$ cat config.mk
export PLATFORM = asap7
export DESIGN_NAME = demux_2ch_deser_flat
export DESIGN_NICKNAME = d
export VERILOG_FILES = /design/src/rtl/demux_pkg.sv /design/src/rtl/demux_2ch_deser_if.sv /design/src/rtl/demux_shift_reg.sv /design/src/rtl/demux_2ch_deser.sv /design/src/flat_wrapper.sv
export SDC_FILE = /design/constraint.sdc
export NUM_CORES = 1
export LEC_CHECK = 0
export BUFFER_PORTS_ARGS = -buffer_cell BUFx2_ASAP7_75t_R
export CORE_ASPECT_RATIO = 0.6
export CORE_UTILIZATION = 60
export CORNER = WC
export DETAILED_ROUTE_END_ITERATION = 7
export GPL_TIMING_DRIVEN = 0
export PLACE_DENSITY = 0.79
export SETUP_SLACK_MARGIN = 15.0
export SYNTH_ARGS = -nofsm -noshare
export SYNTH_HDL_FRONTEND = slang
export SYNTH_HIERARCHICAL = 1
export SYNTH_MINIMUM_KEEP_SIZE = 0
export SYNTH_SLANG_ARGS = --single-unit
export TNS_END_PERCENT = 10
$ cat constraint.sdc
# times in ps, capacitances in fF
create_clock -name clk -period 551 [get_ports clk]
set_input_delay 55.1 -clock clk [delete_from_list [all_inputs] [get_ports clk]]
set_output_delay 55.1 -clock clk [all_outputs]
set_load 1 [all_outputs]
$ cat src/rtl/demux_pkg.sv
`default_nettype none
// ============================================================================
// Module      : demux_pkg
// Description : Shared types and constants for the 2-channel deserialiser.
//               Holds the framing state enum, the default word width and
//               the pair-counter width derived from it.
// Revision    : 1.0 - initial release
// ============================================================================
package demux_pkg;

    localparam int DEFAULT_WIDTH = 8;
    localparam int CNT_W         = $clog2(DEFAULT_WIDTH);

    typedef enum logic [1:0] {
        IDLE = 2'd0,
        RUN  = 2'd1,
        PAR  = 2'd2
    } state_t;

    // Pair-counter width for an arbitrary word width (never narrower than 1).
    function automatic int cnt_width(input int width);
        return (width < 2) ? 1 : $clog2(width);
    endfunction

endpackage : demux_pkg
`default_nettype wire

$ cat src/rtl/demux_2ch_deser_if.sv
`default_nettype none
// ============================================================================
// Module      : demux_2ch_deser_if
// Description : Serial-in / parallel-out bus of the 2-channel deserialiser.
//               master : drives in_bit, in_valid, sof; observes the outputs
//               slave  : the deserialiser (consumes the stream, drives
//                        out_a, out_b, out_valid, err_a, err_b, sel)
// Revision    : 1.0 - initial release
// ============================================================================
interface demux_2ch_deser_if
    import demux_pkg::*;
#(
    parameter int WIDTH = DEFAULT_WIDTH
) ();

    logic             in_bit;
    logic             in_valid;
    logic             sof;
    logic [WIDTH-1:0] out_a;
    logic [WIDTH-1:0] out_b;
    logic             out_valid;
    logic             err_a;
    logic             err_b;
    logic             sel;

    modport master (
        output in_bit, in_valid, sof,
        input  out_a, out_b, out_valid, err_a, err_b, sel
    );

    modport slave (
        input  in_bit, in_valid, sof,
        output out_a, out_b, out_valid, err_a, err_b, sel
    );

endinterface : demux_2ch_deser_if
`default_nettype wire

$ cat src/rtl/demux_shift_reg.sv
`default_nettype none
// ============================================================================
// Module      : demux_shift_reg
// Description : WIDTH-bit MSB-first shift register with enable and a
//               synchronous clear. New bits enter at the LSB so the first
//               bit shifted in ends up as the MSB after WIDTH shifts.
// Ports       : clk, rst (async, active-high), clr (sync clear; when
//               combined with en the register restarts holding only d),
//               en (shift enable), d (serial in), q (parallel word)
// Revision    : 1.0 - initial release
// ============================================================================
module demux_shift_reg
    import demux_pkg::*;
#(
    parameter int WIDTH = DEFAULT_WIDTH
) (
    input  wire logic             clk,
    input  wire logic             rst,
    input  wire logic             clr,
    input  wire logic             en,
    input  wire logic             d,
    output logic      [WIDTH-1:0] q
);

    logic [WIDTH-1:0] r_q;

    always_ff @(posedge clk or posedge rst) begin
        if (rst) begin
            r_q <= '0;
        end else if (clr) begin
            r_q <= en ? {{(WIDTH-1){1'b0}}, d} : '0;
        end else if (en) begin
            r_q <= {r_q[WIDTH-2:0], d};
        end
    end

    assign q = r_q;

endmodule : demux_shift_reg
`default_nettype wire

$ cat src/rtl/demux_2ch_deser.sv
`default_nettype none
// ============================================================================
// Module      : demux_2ch_deser
// Description : Receive side of the 2-to-1 serial mux. Splits one
//               interleaved bit stream (A,B,A,B,...) into two WIDTH-bit
//               words, MSB first, framed by sof. A completed frame is
//               presented on out_a/out_b with a one-cycle out_valid pulse
//               one clock after its last bit.
// Ports       : clk, rst (async, active-high), bus (demux_2ch_deser_if.slave:
//               in_bit, in_valid, sof in; out_a, out_b, out_valid, err_a,
//               err_b, sel out)
// Options     : DEMUX_PARITY_EN - each data frame is followed by an A and a
//               B even-parity bit; err_a/err_b report mismatches. Without it
//               err_a/err_b are constant 0.
// Revision    : 1.0 - initial release
// ============================================================================
module demux_2ch_deser
    import demux_pkg::*;
#(
    parameter int WIDTH = DEFAULT_WIDTH
) (
    input  wire logic        clk,
    input  wire logic        rst,
    demux_2ch_deser_if.slave bus
);

    localparam int             CW     = cnt_width(WIDTH);
    localparam logic [CW-1:0]  c_last = CW'(WIDTH - 1);

    state_t           r_state, w_state_nxt;
    logic             r_sel, w_sel_nxt;
    logic [CW-1:0]    r_cnt, w_cnt_nxt;
    logic             r_done, w_done_nxt;
    logic             w_clr, w_en_a, w_en_b;
    logic [WIDTH-1:0] w_word_a, w_word_b;
    logic [WIDTH-1:0] r_out_a, r_out_b;
    logic             r_out_valid;

    // ------------------------------------------------------------------
    // Channel shift registers
    // ------------------------------------------------------------------
    demux_shift_reg #(.WIDTH(WIDTH)) u_shift_a (
        .clk (clk),
        .rst (rst),
        .clr (w_clr),
        .en  (w_en_a),
        .d   (bus.in_bit),
        .q   (w_word_a)
    );

    demux_shift_reg #(.WIDTH(WIDTH)) u_shift_b (
        .clk (clk),
        .rst (rst),
        .clr (w_clr),
        .en  (w_en_b),
        .d   (bus.in_bit),
        .q   (w_word_b)
    );

    // ------------------------------------------------------------------
    // FSM: state register
    // ------------------------------------------------------------------
    always_ff @(posedge clk or posedge rst) begin
        if (rst) begin
            r_state <= IDLE;
        end else begin
            r_state <= w_state_nxt;
        end
    end

    // ------------------------------------------------------------------
    // FSM: next state and slot decode
    // ------------------------------------------------------------------
`ifdef DEMUX_PARITY_EN
    logic w_par_a_en, w_par_b_en;
`endif

    always_comb begin
        w_state_nxt = r_state;
        w_sel_nxt   = r_sel;
        w_cnt_nxt   = r_cnt;
        w_done_nxt  = 1'b0;
        w_clr       = 1'b0;
        w_en_a      = 1'b0;
        w_en_b      = 1'b0;
`ifdef DEMUX_PARITY_EN
        w_par_a_en  = 1'b0;
        w_par_b_en  = 1'b0;
`endif
        if (bus.in_valid && bus.sof) begin
            // Restart from any state: drop the partial frame and take this
            // bit as the A-channel MSB.
            w_clr       = 1'b1;
            w_en_a      = 1'b1;
            w_sel_nxt   = 1'b1;
            w_cnt_nxt   = '0;
            w_state_nxt = RUN;
        end else if (bus.in_valid) begin
            case (r_state)
                IDLE: begin
                    // Unframed bits are dropped.
                end
                RUN: begin
                    if (!r_sel) begin
                        w_en_a    = 1'b1;
                        w_sel_nxt = 1'b1;
                    end else begin
                        w_en_b    = 1'b1;
                        w_sel_nxt = 1'b0;
                        if (r_cnt == c_last) begin
                            w_cnt_nxt = '0;
`ifdef DEMUX_PARITY_EN
                            w_state_nxt = PAR;
`else
                            w_done_nxt  = 1'b1;
`endif
                        end else begin
                            w_cnt_nxt = r_cnt + 1'b1;
                        end
                    end
                end
`ifdef DEMUX_PARITY_EN
                PAR: begin
                    if (!r_sel) begin
                        w_par_a_en = 1'b1;
                        w_sel_nxt  = 1'b1;
                    end else begin
                        w_par_b_en  = 1'b1;
                        w_sel_nxt   = 1'b0;
                        w_done_nxt  = 1'b1;
                        w_state_nxt = RUN;
                    end
                end
`endif
                default: begin
                    w_state_nxt = IDLE;
                end
            endcase
        end
    end

    // ------------------------------------------------------------------
    // Select, pair counter and frame-complete flag
    // ------------------------------------------------------------------
    always_ff @(posedge clk or posedge rst) begin
        if (rst) begin
            r_sel  <= 1'b0;
            r_cnt  <= '0;
            r_done <= 1'b0;
        end else begin
            r_sel  <= w_sel_nxt;
            r_cnt  <= w_cnt_nxt;
            r_done <= w_done_nxt;
        end
    end

    // ------------------------------------------------------------------
    // Output words: loaded on the edge after the frame's last bit. The
    // shift registers may already be taking the next frame's first bit on
    // that same edge; the non-blocking read still sees the finished word.
    // ------------------------------------------------------------------
    always_ff @(posedge clk or posedge rst) begin
        if (rst) begin
            r_out_a     <= '0;
            r_out_b     <= '0;
            r_out_valid <= 1'b0;
        end else begin
            r_out_valid <= r_done;
            if (r_done) begin
                r_out_a <= w_word_a;
                r_out_b <= w_word_b;
            end
        end
    end

`ifdef DEMUX_PARITY_EN
    logic r_par_a, r_par_b;
    logic r_err_a, r_err_b;

    always_ff @(posedge clk or posedge rst) begin
        if (rst) begin
            r_par_a <= 1'b0;
            r_par_b <= 1'b0;
            r_err_a <= 1'b0;
            r_err_b <= 1'b0;
        end else begin
            if (w_par_a_en) begin
                r_par_a <= bus.in_bit;
            end
            if (w_par_b_en) begin
                r_par_b <= bus.in_bit;
            end
            // Even parity: word XOR parity bit must be 0.
            if (r_done) begin
                r_err_a <= (^w_word_a) ^ r_par_a;
                r_err_b <= (^w_word_b) ^ r_par_b;
            end
        end
    end

    assign bus.err_a = r_err_a;
    assign bus.err_b = r_err_b;
`else
    assign bus.err_a = 1'b0;
    assign bus.err_b = 1'b0;
`endif

    assign bus.out_a     = r_out_a;
    assign bus.out_b     = r_out_b;
    assign bus.out_valid = r_out_valid;
    assign bus.sel       = r_sel;

endmodule : demux_2ch_deser
`default_nettype wire

$ cat src/flat_wrapper.sv
// flat-port wrapper written by rule: the top's interface ports become plain ports
module demux_2ch_deser_flat import demux_pkg::*;
#(
    parameter int WIDTH = DEFAULT_WIDTH
)
  (clk, rst, bus_in_bit, bus_in_valid, bus_sof, bus_out_a, bus_out_b, bus_out_valid, bus_err_a, bus_err_b, bus_sel);
  demux_2ch_deser_if #(.WIDTH(WIDTH)) bus_i ();
  input  wire logic clk;
  input  wire logic rst;
  input wire logic [$bits(bus_i.in_bit)-1:0] bus_in_bit;
  input wire logic [$bits(bus_i.in_valid)-1:0] bus_in_valid;
  input wire logic [$bits(bus_i.sof)-1:0] bus_sof;
  output wire logic [$bits(bus_i.out_a)-1:0] bus_out_a;
  output wire logic [$bits(bus_i.out_b)-1:0] bus_out_b;
  output wire logic [$bits(bus_i.out_valid)-1:0] bus_out_valid;
  output wire logic [$bits(bus_i.err_a)-1:0] bus_err_a;
  output wire logic [$bits(bus_i.err_b)-1:0] bus_err_b;
  output wire logic [$bits(bus_i.sel)-1:0] bus_sel;
  assign bus_i.in_bit = bus_in_bit;
  assign bus_i.in_valid = bus_in_valid;
  assign bus_i.sof = bus_sof;
  assign bus_out_a = bus_i.out_a;
  assign bus_out_b = bus_i.out_b;
  assign bus_out_valid = bus_i.out_valid;
  assign bus_err_a = bus_i.err_a;
  assign bus_err_b = bus_i.err_b;
  assign bus_sel = bus_i.sel;
  demux_2ch_deser #(.WIDTH(WIDTH)) u_core (.clk(clk), .rst(rst), .bus(bus_i));
endmodule
# After elaboration in Yosys (flattened, before gate mapping)
# Cells that the tools add are included.
[totals] inputBits=5 wordCells=55 out_inout_bits=20 regBits=40
[op_classes] eq_ne=3 n_addsub=1 n_mux=31 n_reduce_logical=11
[op_table] operator="8-bit 2-to-1 mux" count=4
[op_table] operator="1-bit 2-to-1 mux" count=19
[op_table] operator="3-bit 2-to-1 mux" count=5
[op_table] operator="2-bit nonzero test" count=5
[op_table] operator="2-bit 2-to-1 mux" count=3
[op_table] operator="2-bit AND reduction" count=2
[op_table] operator="3-bit by 1-bit adder with 3-bit output, second input constant" count=1
[op_table] operator="3-bit equality test, second input constant" count=1
[op_table] operator="3-bit AND reduction" count=1
[op_table] operator="2-bit by 1-bit equality test with 1-bit output, second input constant" count=1
[op_table] operator="2-bit zero test" count=1
[op_table] operator="2-bit by 1-bit != test with 1-bit output, second input constant" count=1
[op_table] operator="2-bit OR reduction" count=1
[op_table] operator="1-bit logical AND" count=1

# Depth between registers and ports, before layout
# Gate-level depths: netlist of the first run.
[logic_depth] depth_word=6 depth_mapped=8 depth_no_buf=5

# Modules after synthesis
# Netlist of the first run, hierarchy kept.
[modules_own_cells] mod="demux_2ch_deser" area_each_um2=15.192 seq_area_each_um2=8.719 cells_each=108 n_inst=1
[modules_own_cells] mod="demux_shift_reg" area_each_um2=6.357 seq_area_each_um2=3.033 cells_each=44 n_inst=2

# Worst setup path after synthesis of the first run
# No wires, ideal clock.
[synth_path] path_kind="register -> register" startpoint="reg u_core.r_sel, in the netlist u_core/bus.sel" endpoint="reg u_core.u_shift_b.r_q[5], in the netlist u_core/u_shift_b/q[5]" path_buffers=3 period_less_slack_ps=387.1 path_slack_ps=163.9 t_required_ps=540.4 setup_ps=10.6 arrival_ps=376.6 path_stages_with_launch=8 path_cell_list="DFFASRHQNx1 OR4x2 INVx2 BUFx12f BUFx12f NAND2x2 OA211x2 BUFx6f"
[synth_via] elab_chain_cells=5
[synth_rtl] item="start, declared" line="demux_2ch_deser.sv:31" text="logic r_sel, w_sel_nxt;"
[synth_rtl] item="start signal, assigned" line="demux_2ch_deser.sv:151" text="r_sel <= w_sel_nxt;"
[synth_rtl] item="1-bit 2-to-1 mux" line="demux_2ch_deser.sv:104" text="if (!r_sel) begin"
[synth_rtl] item="1-bit 2-to-1 mux" line="demux_2ch_deser.sv:99" text="case (r_state)"
[synth_rtl] item="1-bit 2-to-1 mux" line="demux_2ch_deser.sv:98" text="end else if (bus.in_valid) begin"
[synth_rtl] item="1-bit 2-to-1 mux" line="demux_2ch_deser.sv:90" text="if (bus.in_valid && bus.sof) begin"
[synth_rtl] item="net u_core.w_en_b" line="demux_2ch_deser.sv:34" text="logic w_clr, w_en_a, w_en_b;"
[synth_rtl] item="2-bit nonzero test (no line)"
[synth_rtl] item="end signal, assigned" line="demux_shift_reg.sv:31" text="r_q <= en ? {{(WIDTH-1){1'b0}}, d} : '0;"
[synth_rtl] item="end signal, assigned" line="demux_shift_reg.sv:33" text="r_q <= {r_q[WIDTH-2:0], d};"
[synth_rtl] item="end, declared" line="demux_shift_reg.sv:25" text="logic [WIDTH-1:0] r_q;"
# The timed path passes the listed nets, and every way through them passes these cells.
# A chain may end at the register's enable or synchronous reset.

# Worst setup path after layout of the first run
# Ends and elaborated chain as after synthesis.

==> results of run 1 <==
==> state kept, by name, indices dropped and copies added, names as in the netlist <==
| register | count |
|---|---|
| u_core/u_shift_a/q | 8 |
| u_core/bus.out_valid | 1 |
| u_core/r_cnt | 3 |
| u_core/r_done | 1 |
| u_core/bus.out_b | 8 |
| u_core/bus.sel | 1 |
| u_core/r_state | 1 |
| u_core/bus.out_a | 8 |
| u_core/u_shift_b/q | 8 |
==> cells in the mapped netlist (all sizes together) <==
library cell / number / area share
AOI21: 1 / 0.0042
OR2: 1 / 0.0031
OA21: 3 / 0.011
OA211: 15 / 0.063
TIEHI: 3 / 0.0047
AND2: 18 / 0.056
AND5: 1 / 0.0042
OAI22: 1 / 0.0052
OR4: 2 / 0.0078
OR3: 1 / 0.0031
NOR3: 3 / 0.017
INV: 47 / 0.075
DFFASRHQN: 39 / 0.53
NOR2: 2 / 0.0063
NAND2: 15 / 0.051
BUF: 22 / 0.090
AO21: 21 / 0.066
TIELO: 1 / 0.0016
==> power groups by stage <==
stage               Sequential (µW)  Clock, µW  Combinational [µW]
CTS                            63.2       36.9                37.7
global route                   63.9       38.9                39.8
global placement               64.7          0                36.4
floorplan                      63.9          0                31.8
detailed placement             64.7          0                37.3
finish                         63.3       36.4                37.7
==> path summary, 6_finish.rpt <==
check,start,end,cells past startpoint
setup / recovery,u_core/bus.sel,u_core/u_shift_b/q[5],7
hold / removal,rst,u_core/bus.out_b[4],3
setup reg to reg,u_core/bus.sel,u_core/u_shift_b/q[5],7
hold reg to reg,u_core/u_shift_a/q[7],u_core/bus.out_a[7],2
max in group asynchronous,rst,u_core/bus.out_b[2],4
min in group clk,bus_in_valid,u_core/r_cnt[1],3
==> worst max-delay path, delay by kind of cell, from the launching register on <==
family,cells,cell delay [ps]
and+or+nand+nor,2,110
DFF,1,137
buffers and inverters,4,112
AOI/OAI and AO/OA,1,56
==> final cells by class <==
cell class / count / area [µm²]
plain buffers: 22 / 2.522
clock buffers: 8 / 0.7144
fillers: 250 / 11.49
inverters: 47 / 2.100
multi-input cells: 84 / 8.325
flip-flops and latches: 39 / 14.78
well taps: 38 / 1.108
tie cells: 41 / 1.793
repair buffers: 26 / 2.041
==> repair_timing <==
| item | in CTS | in global routing |
|---|---|---|
| hold buffers | 2 | 0 |
| hold endpoints to repair | 22 | 0 |
| endpoints found under the setup margin | 0 | 0 |
==> stage by stage <==
step,utilization,total power [µW],hold slack [ps]
after floorplan,-,95.71,53.12
after global placement,0.7183,101.0,92.20
after detailed placement,0.7248,102.0,88.16
after CTS,0.7440,137.9,15.64
after global routing,0.7440,142.6,12.24
final,0.7440,137.4,15.63
==> cells by family after synthesis <==
logic type	after synthesis	share of synthesized area
AO/OA/AOI/OAI	41	0.1489
buffers and inverters	69	0.1656
flip-flops	39	0.5298
other	4	0.006270
AND/OR/NAND/NOR	43	0.1494
==> layer usage <==
metal | vias to the layer above | part of all wire
M1 | 681 | -
M2 | 954 | 0.41
M3 | 119 | 0.44
M4 | 16 | 0.13
M5 | 0 | 0.026
M6 | 0 | 0
M7 | - | 0
==> run metrics, run 1 <==
status finished clean; reg-to-reg slack, setup 128 ps; setup TNS 0 ps; TritonCTS Buffers 5; M2 wire length between 150 and 200 µm; CTS clk-pin slew, worst paths 57 ps; Slew Limit Fails 0; first-pass GRT wire length 772 µm; Final Cell Area 33.39 µm²; non-filler cells, final 305; Initial Util 0.6218; Mapped Cells ~200; Layout Nets 271; num rows 19; Final Setup Violations 0; Slowest-stage cell, CP DFFASRHQNx1; die boundary width 10.80 µm; setup bufs post-CTS 0; P_int 92.62 µW; post-layout min period between 400 and 500 ps; endpoints failing hold 0; RSZ-0062 raised after global routing no; required time worst endpoint 627 ps; DRT iter0 DRCs 64; Worst-Skew Late Latency 79 ps; part of the power in registers 0.461; full die area a little under 80 µm²; Area Overhead vs Synth 19.65%; M3 Use GR 0.1423; CORE AREA 44.88 µm²; Placed Cells 295; root buffer cell BUFx2; Seq/Total Area, Yosys 0.5298; via count 1770; IO buf count 22; DRC Markers 0; final worst slack between 100 and 150 ps; fraction of layout cells with a size suffix above 1 0.3708; post-synth cell types 24; largest net degree at the start of global routing 12; Leak Pwr 0.3538 µW; CTS tree done; most frequent cells in the layout BUFx2 (46), INVx1 (44), DFFASRHQNx1 (39), TIEHIx1 (39), AO21x1 (21); pwr dens 4114 nW/µm²; Switching Fraction 0.3231; CP most frequent cell BUFx12f; I/O pin total 25; #FFs+latches synth 39; Sw Pwr 44.38 µW; worst rel slew slack 0.6527; M2 usage 0.2052; CP Launch Type flip-flop; number of max-cap violations 0; vias in the first global route roughly 1700; placed inst area 32.53 µm²; Gate power share 0.274; diode count 0; H-Tree Depth 2; synthesized area about 28 µm²; Max Freq 2.363 GHz; Synth Area per Inst 0.1424 µm²; fin crit share 0.7680; Hold Path Class in -> async; CP max FO 10; worst path arrival time 499 ps; clk sinks 39; maximum vdd drop 1615 µV; detailed placement HPWL 346.5 µm; wire length on M3 201 µm; drt pass-1 iters 4; CP cell instances OR4x2 > INVx2 > BUFx12f > BUFx12f > NAND2x2 > OA211x2 > BUFx6f; YS warnings 35; routed len/inst 1.495 µm; via/cell ratio 5.803; commonest non-fill, non-tap cell in the layout BUFx2; Setup CP Type reg -> reg; M4 wire length approximately 57 µm; drt total wl 456 µm; Clk pwr share 0.265; dpl ws 143.5 ps; worst-case clock buffer depth 2; CP endpoint kind flip-flop; CTS resizes 0; Clock Skew 9.599 ps; GRT busiest layer M2; M4 track demand over resource 0.03175; Tightest Pin Transition 111.1 ps; CP peak stage delay 137 ps; GR Util All Layers 0.08103; final antenna-violating net count 0; Die H 7.282 µm; GRT overflow 0; routability cong. 0.5600
Power figures use the tool's default switching activity.
==> run 2, diff against run 1 <==
--- a/config.mk
+++ b/config.mk
@@ -7,11 +7,11 @@
 export LEC_CHECK = 0
 export BUFFER_PORTS_ARGS = -buffer_cell BUFx2_ASAP7_75t_R
 export CORE_ASPECT_RATIO = 0.6
-export CORE_UTILIZATION = 60
+export CORE_UTILIZATION = 52
 export CORNER = WC
 export DETAILED_ROUTE_END_ITERATION = 7
 export GPL_TIMING_DRIVEN = 0
-export PLACE_DENSITY = 0.79
+export PLACE_DENSITY = 0.73
 export SETUP_SLACK_MARGIN = 15.0
 export SYNTH_ARGS = -nofsm -noshare
 export SYNTH_HDL_FRONTEND = slang
==> constraint.sdc (replaced) <==
# times in ps, capacitances in fF
create_clock -name clk -period 360 [get_ports clk]
set_input_delay 36 -clock clk [delete_from_list [all_inputs] [get_ports clk]]
set_output_delay 36 -clock clk [all_outputs]
set_load 1 [all_outputs]
==> run 2 against run 1 <==
The run now ends with setup timing unresolved. Final cell count increased by 4.3%. Sequential power increased by 52%. Design area increased by 3.3%. Largest cell class unchanged. Worst hold slack got worse by 14 ps.
==> run metrics, run 2 (same netlist as run 1, synthesis figures left out) <==
num rows 20 (+1); TritonCTS Buffers 5 (unchanged); diode count 0 (unchanged); routed len/inst 1.491 µm (-0.30%); failing checks setup timing; number of buffers and inverters on the critical path 4 (unchanged); Highest Signal Layer M5; Area Overhead vs Synth 23.62%; CP max FO 7 (-3); Slew Limit Fails 0 (unchanged); drt total wl 474 µm (+3.9%); wire length on M3 205 µm (+2.0%); detailed placement HPWL 346.1 µm (-0.12%); M2 wire length 209 µm (+13%); IO buf count 22 (unchanged); die boundary width 11.46 µm (+6.0%); final antenna-violating net count 0 (unchanged); final hold slack 1.854 ps (-13.78 ps); commonest non-fill, non-tap cell in the layout BUFx2; part of the power in registers 0.452 (-0.009); number of max-cap violations 0 (unchanged); worst-case clock buffer depth 2 (unchanged); CTS tree done; largest net degree at the start of global routing 12 (unchanged); RSZ-0062 raised after global routing yes; Layout Nets 282 (+4.1%); CP cell instances BUFx3 > AO21x1 > AND2x2 > BUFx12f > BUFx12f > BUFx6f > NOR3x1 > AO21x1; first-pass GRT wire length 805 µm (+4.3%); drt pass-1 iters 3 (-1); CP Capture Point u_core/u_shift_a/q[0]; Multi-input gate area 8.325 µm² (unchanged); CP endpoint kind flip-flop; maximum vdd drop 2847 µV (+76%); P_int 144.9 µW (+56%); full die area 87.92 µm² (+12%); worst path arrival time 429 ps (-70 ps); Hold Path Class in -> async; routability cong. 0.5308 (-5.2%); CP Depth 8 (+1); via/cell ratio 5.654 (-2.6%); Reg2Reg Depth 8 (+1); Die H 7.674 µm (+5.4%); Tightest Pin Transition 123.8 ps (+12.66 ps); GRT overflow 0 (unchanged); worst r2r src u_core/bus.sel; Leak Pwr 0.3798 µW (+7.4%); pwr dens 6189 nW/µm² (+50%); post-layout min period 376.8 ps (-46.37 ps); DRC Markers 0 (unchanged); I/O pin total 25 (unchanged); Switching Fraction 0.3193 (-0.003755); CP Launch Type flip-flop; Core Util, Final 0.6799 (-0.06411); crit-path leading delay family buffers and inverters; Max Freq 2.654 GHz (+12%); Power Total 213.5 µW (+55%); sequential cell area 14.78 µm² (unchanged); GR Util All Layers 0.07217 (-0.008860); vias in the first global route 1715 (+3.8%); Initial Util 0.5500 (-0.07183); worst rel slew slack 0.6132 (-0.03955); FILL cells 271 (+8.4%); CTS clk-pin slew, worst paths 55 ps (-3 ps); Gate power share 0.290 (+0.016); Clk pwr share 0.258 (-0.007); final worst slack -16.79 ps (-144.6 ps); Worst Setup SP u_core/bus.sel; via count 1798 (+1.6%); Setup CP Type reg -> reg; DRT iter0 DRCs 32 (-50%); H-Tree Depth 2 (unchanged); CORE AREA 50.74 µm² (+13%); fraction of layout cells with a size suffix above 1 0.3957 (+0.02490); clk sinks 39 (unchanged); reg-to-reg slack, setup -17 ps (-145 ps); R2R Path End u_core/u_shift_a/q[0]; root buffer cell BUFx2; endpoints failing hold 0 (unchanged); Sw Pwr 68.17 µW (+54%); Clock Skew 9.568 ps (-0.03110 ps); Slowest-stage cell, CP DFFASRHQNx1; required time worst endpoint 412 ps (-215 ps); Worst-Skew Late Latency 79 ps (about the same); status complete, but fails checks; fin crit share 1.047 (+0.2787); Final Setup Violations 12 (+12); most frequent cells in the layout BUFx2 (45), INVx1 (44), DFFASRHQNx1 (39), TIEHIx1 (39), AO21x1 (21); CP peak stage delay 111 ps (-26 ps); M4 wire length 47 µm (-18%)
[run 2: cell count changes in the layout (fill, tap and decap cells not counted)]
cell	change
BUFx3	+10
BUFx2	-1
BUFx4	+1
BUFx6f	+1
[run 2: layout make-up]
| class | count | area share |
|---|---|---|
| Sequential cell | 39 | 0.4286 |
| Multi-Input combinational cell | 84 | 0.2413 |
| Timing Repair Buffer | 38 | 0.09003 |
| Buffer | 21 | 0.07270 |
| Inverter | 47 | 0.06086 |
| Tie cell | 41 | 0.05199 |
| Tap cell | 40 | 0.03381 |
| Clock buffer | 8 | 0.02071 |
[run 2: worst min-delay path by stage]
| stage | from | end | slack [ps] | depth (start not counted) |
|---|---|---|---|---|
| 2_1_floorplan | rst | u_core/u_shift_a/q[0] | 34 | 1 |
| 3_3_place_gp | rst | u_core/u_shift_a/q[7] | 74 | 2 |
| 3_5_place_dp | rst | u_core/u_shift_b/q[7] | 74 | 2 |
| 4_1_cts | bus_sof | u_core/r_cnt[1] | 0.7 | 3 |
| 5_1_grt | rst | u_core/u_shift_a/q[7] | 0.1 | 3 |
| 6_report | rst | u_core/u_shift_a/q[1] | 2 | 3 |
[run 2: repair_timing]
| action | in CTS | in global routing |
|---|---|---|
| setup buffers | 8 | 1 |
| pin swaps | 8 | 2 |
| endpoints found under the hold margin | 26 | 1 |
| gates cloned | 1 | 0 |
| hold buffers | 3 | 1 |
| gates resized for setup | 9 | 0 |
| endpoints found under the setup margin | 16 | 15 |
[run 2: per-layer routing]
metal  up-vias  global-route usage
M7           -                   0
M6           0                   0
M5           0             0.02065
M4          16             0.03007
M3          86              0.1284
M2         993              0.1777
M1         703                   -
[run 2: per-stage QoR]
stage,std cells,setup TNS [ps],setup slack [ps],instance area [µm²]
floorplan,233,-159.1,-27.14,29.52
global placement,295,-401.3,-46.90,32.29
detailed placement,297,-406.6,-44.86,32.59
CTS,316,-67.22,-14.68,34.35
global route,318,-196.4,-24.33,34.50
finish,318,-89.39,-16.79,34.50
[run 2: power groups by stage]
| stage | clock [µW] | combinational [µW] | sequential, µW |
|---|---|---|---|
| after floorplan | 0 | 48.5 | 97.8 |
| after global placement | 0 | 55.6 | 99.0 |
| after detailed placement | 0 | 56.8 | 99.0 |
| after CTS | 55.9 | 61.3 | 96.4 |
| after global routing | 58.8 | 65.5 | 97.3 |
| final | 55.2 | 61.9 | 96.4 |
[run 2: worst register-to-register path: cells and delay by family (launching register included)]
family	cells	stage delay (ps)
AND/OR/NAND/NOR	2	53
buffers and inverters	4	126
flip-flops	1	111
AO/OA/AOI/OAI	2	60
==> run 3, diff against run 2 <==
--- a/config.mk
+++ b/config.mk
@@ -11,11 +11,9 @@
 export CORNER = WC
 export DETAILED_ROUTE_END_ITERATION = 7
 export GPL_TIMING_DRIVEN = 0
-export PLACE_DENSITY = 0.73
+export PLACE_DENSITY = 0.77
 export SETUP_SLACK_MARGIN = 15.0
 export SYNTH_ARGS = -nofsm -noshare
 export SYNTH_HDL_FRONTEND = slang
-export SYNTH_HIERARCHICAL = 1
-export SYNTH_MINIMUM_KEEP_SIZE = 0
 export SYNTH_SLANG_ARGS = --single-unit
 export TNS_END_PERCENT = 10
==> constraint.sdc (replaced) <==
# times in ps, capacitances in fF
create_clock -name clk -period 360 [get_ports clk]
set_input_delay 0 -clock clk [delete_from_list [all_inputs] [get_ports clk]]
set_output_delay 0 -clock clk [all_outputs]
set_load 1 [all_outputs]
==> run 3 against run 2 <==
The run now ends clean. Design area down 7.8%. Sequential cell count stayed put. Synthesized area shrank 8.9%. Non-clock buffer count fell by 14. Via count is 4.5% lower. Routed wire length fell by 6.3%.
==> run metrics, run 3 <==
M2 wire length 173 µm (-17%); most frequent cells in the layout BUFx2 (46), DFFASRHQNx1 (39), TIEHIx1 (39), INVx1 (26), OA21x2 (21); setup TNS 0 ps (+89.39 ps); reg-to-reg slack, setup 24 ps (+41 ps); Worst Setup SP u_core.r_state[0]; area leader, netlist DFFASRHQNx1; sequential cell area 14.78 µm² (unchanged); DRT iter0 DRCs 13 (-59%); GR Util All Layers 0.06965 (-0.002526); TritonCTS Buffers 5 (unchanged); detailed placement HPWL 324.8 µm (-6.2%); final antenna-violating net count 0 (unchanged); #FFs+latches synth 39 (unchanged); fraction of layout cells with a size suffix above 1 0.3592 (-0.03650); GRT overflow 0 (unchanged); hold endpoint u_core.u_shift_a.q[1]; routability cong. 0.5099 (-3.9%); placed inst area 30.33 µm² (-6.9%); clk sinks 39 (unchanged); R2R Path End u_core.r_cnt[1]; vias in the first global route 1591 (-7.2%); CP Launch Type flip-flop; via/cell ratio 6.067 (+7.3%); full die area 81.78 µm² (-7.0%); number of max-cap violations 0 (unchanged); I/O pin total 25 (unchanged); Leak Pwr 0.2992 µW (-21%); top-count cell post-synth DFFASRHQNx1; Initial Util 0.5530 (+0.002961); via count 1717 (-4.5%); post-synth cell types 23 (-4.2%); Max Freq 2.977 GHz (+12%); fin crit share 0.9331 (-0.1135); Worst-Skew Late Latency 81 ps (+2 ps); CTS clk-pin slew, worst paths 57 ps (+3 ps); Layout Nets 249 (-12%); required time worst endpoint 413 ps (about the same); worst-case clock buffer depth 2 (unchanged); Mapped Cells 162 (-17%); Power Total 180.1 µW (-16%); die boundary width 11.03 µm (-3.8%); wire length on M3 207 µm (+0.98%); worst r2r src u_core.r_state[0]; post-layout min period 335.9 ps (-40.86 ps); Multi-input gate area 8.515 µm² (+2.3%); Highest Signal Layer M5; post-synth top area share 0.5814 (+0.05164); Clock Skew 9.906 ps (+0.3388 ps); Hold Path Class in -> reg; Final Cell Area 31.80 µm² (-7.8%); min-delay src bus_sof; Area Overhead vs Synth 25.06%; endpoints failing hold 0 (unchanged); Seq/Total Area, Yosys 0.5814 (+0.05164); YS warnings 1 (-97%); drt pass-1 iters 3 (unchanged); largest net degree at the start of global routing 22 (+10); Tightest Pin Transition 78.08 ps (-45.70 ps); first-pass GRT wire length 733 µm (-8.9%); CP max FO 10 (+3); Slew Limit Fails 0 (unchanged); Post-synth ARST share 1.000 (unchanged); commonest non-fill, non-tap cell in the layout BUFx2; routed len/inst 1.569 µm (+5.3%); Synth Area per Inst 0.1570 µm² (+10%); maximum vdd drop 2350 µV (-17%); root buffer cell BUFx2; hold depth 5; synthesized area 25.43 µm² (-8.9%); Final Setup Violations 0 (-12); Die H 7.416 µm (-3.4%); RSZ-0062 raised after global routing no; IO buf count 22 (unchanged); Post-synth top cells DFFASRHQNx1 (39), INVx1 (27), OA21x2 (21), NAND2x1 (17), OAI21x1 (11); DRC Markers 0 (unchanged); drt total wl 444 µm (-6.3%); most used flip-flop cell after synthesis DFFASRHQNx1; pwr dens 5665 nW/µm² (-8.5%); Setup CP Type reg -> reg; Reg2Reg Depth 5 (-3); CP endpoint kind flip-flop; top cells by area, synth DFFASRHQNx1 (58%), OA21x2 (8.4%), NAND2x1 (5.8%), OAI21x1 (5.0%), INVx1 (4.6%); num rows 19 (-5.0%); M4 wire length 53 µm (+13%); worst path arrival time 389 ps (-40 ps); FILL cells 258 (-4.8%); H-Tree Depth 2 (unchanged); diode count 0 (unchanged); CTS tree done; status finished clean; worst rel slew slack 0.7560 (+0.1428); CORE AREA 45.99 µm² (-9.4%)
-- run 3: logic make-up after synthesis --
group / after synthesis / synth area share
other cells: 2 / 0.003440
simple gates: 35 / 0.1244
buf+inv: 37 / 0.08085
flops: 39 / 0.5814
compound gates: 48 / 0.2036
xor+xnor: 1 / 0.006307
-- run 3: stage by stage --
step	hold WS, ps	instances	utilization	setup WS [ps]
floorplan	14.85	201	-	52.43
global placement	44.10	261	0.6490	25.18
detailed placement	9.785	263	0.6595	22.01
CTS	3.372	283	0.6912	25.69
global route	2.385	283	0.6915	19.87
finish	7.196	283	0.6915	24.07
-- run 3: layer usage --
layer | GRT usage | vias to the layer above
M6 | 0 | 0
M3 | 0.1337 | 114
M2 | 0.1625 | 946
M7 | 0 | -
M1 | - | 639
M4 | 0.03160 | 18
M5 | 0.01626 | 0
-- run 3: worst max path at each step --
stage	slack [ps]	end	cells past startpoint
6_report	24	u_core.r_cnt[1]	5
5_1_grt	20	u_core.r_cnt[1]	5
4_1_cts	26	u_core.u_shift_a.q[2]	4
3_5_place_dp	22	u_core.bus.out_a[3]	4
3_3_place_gp	25	u_core.bus.out_a[2]	4
2_1_floorplan	52	u_core.bus.out_a[2]	4
-- run 3: repair_timing --
action,CTS,global route
setup endpoints to repair,8,3
pin swaps,0,1
setup buffers,1,0
hold endpoints to repair,50,0
hold buffers,11,0
gates resized for setup,0,1
gates cloned,0,0
-- run 3: final cells by class --
cell class,count,area share
buffer,9,0.02568
clock buffer,6,0.01376
clock inverter,2,0.004585
inverter,28,0.03943
multi-input combinational,84,0.2678
sequential,39,0.4649
tap,38,0.03485
tie,41,0.05640
timing repair buffer,36,0.09262
-- run 3: where the power goes --
part / total, µW / internal, µW / switching [µW]
registers: 93.9 / 84.9 / 8.99
clock network: 47.6 / 15.1 / 32.5
logic: 38.6 / 18.7 / 19.7
total: 180 / 119 / 61.1
-- run 3: critical path, cell delays in order, from the launching register on --
cell	delay [ps]
DFFASRHQNx1	120
NOR2x1	28
AND3x1	39
BUFx2	49
AND3x1	44
AO21x1	27
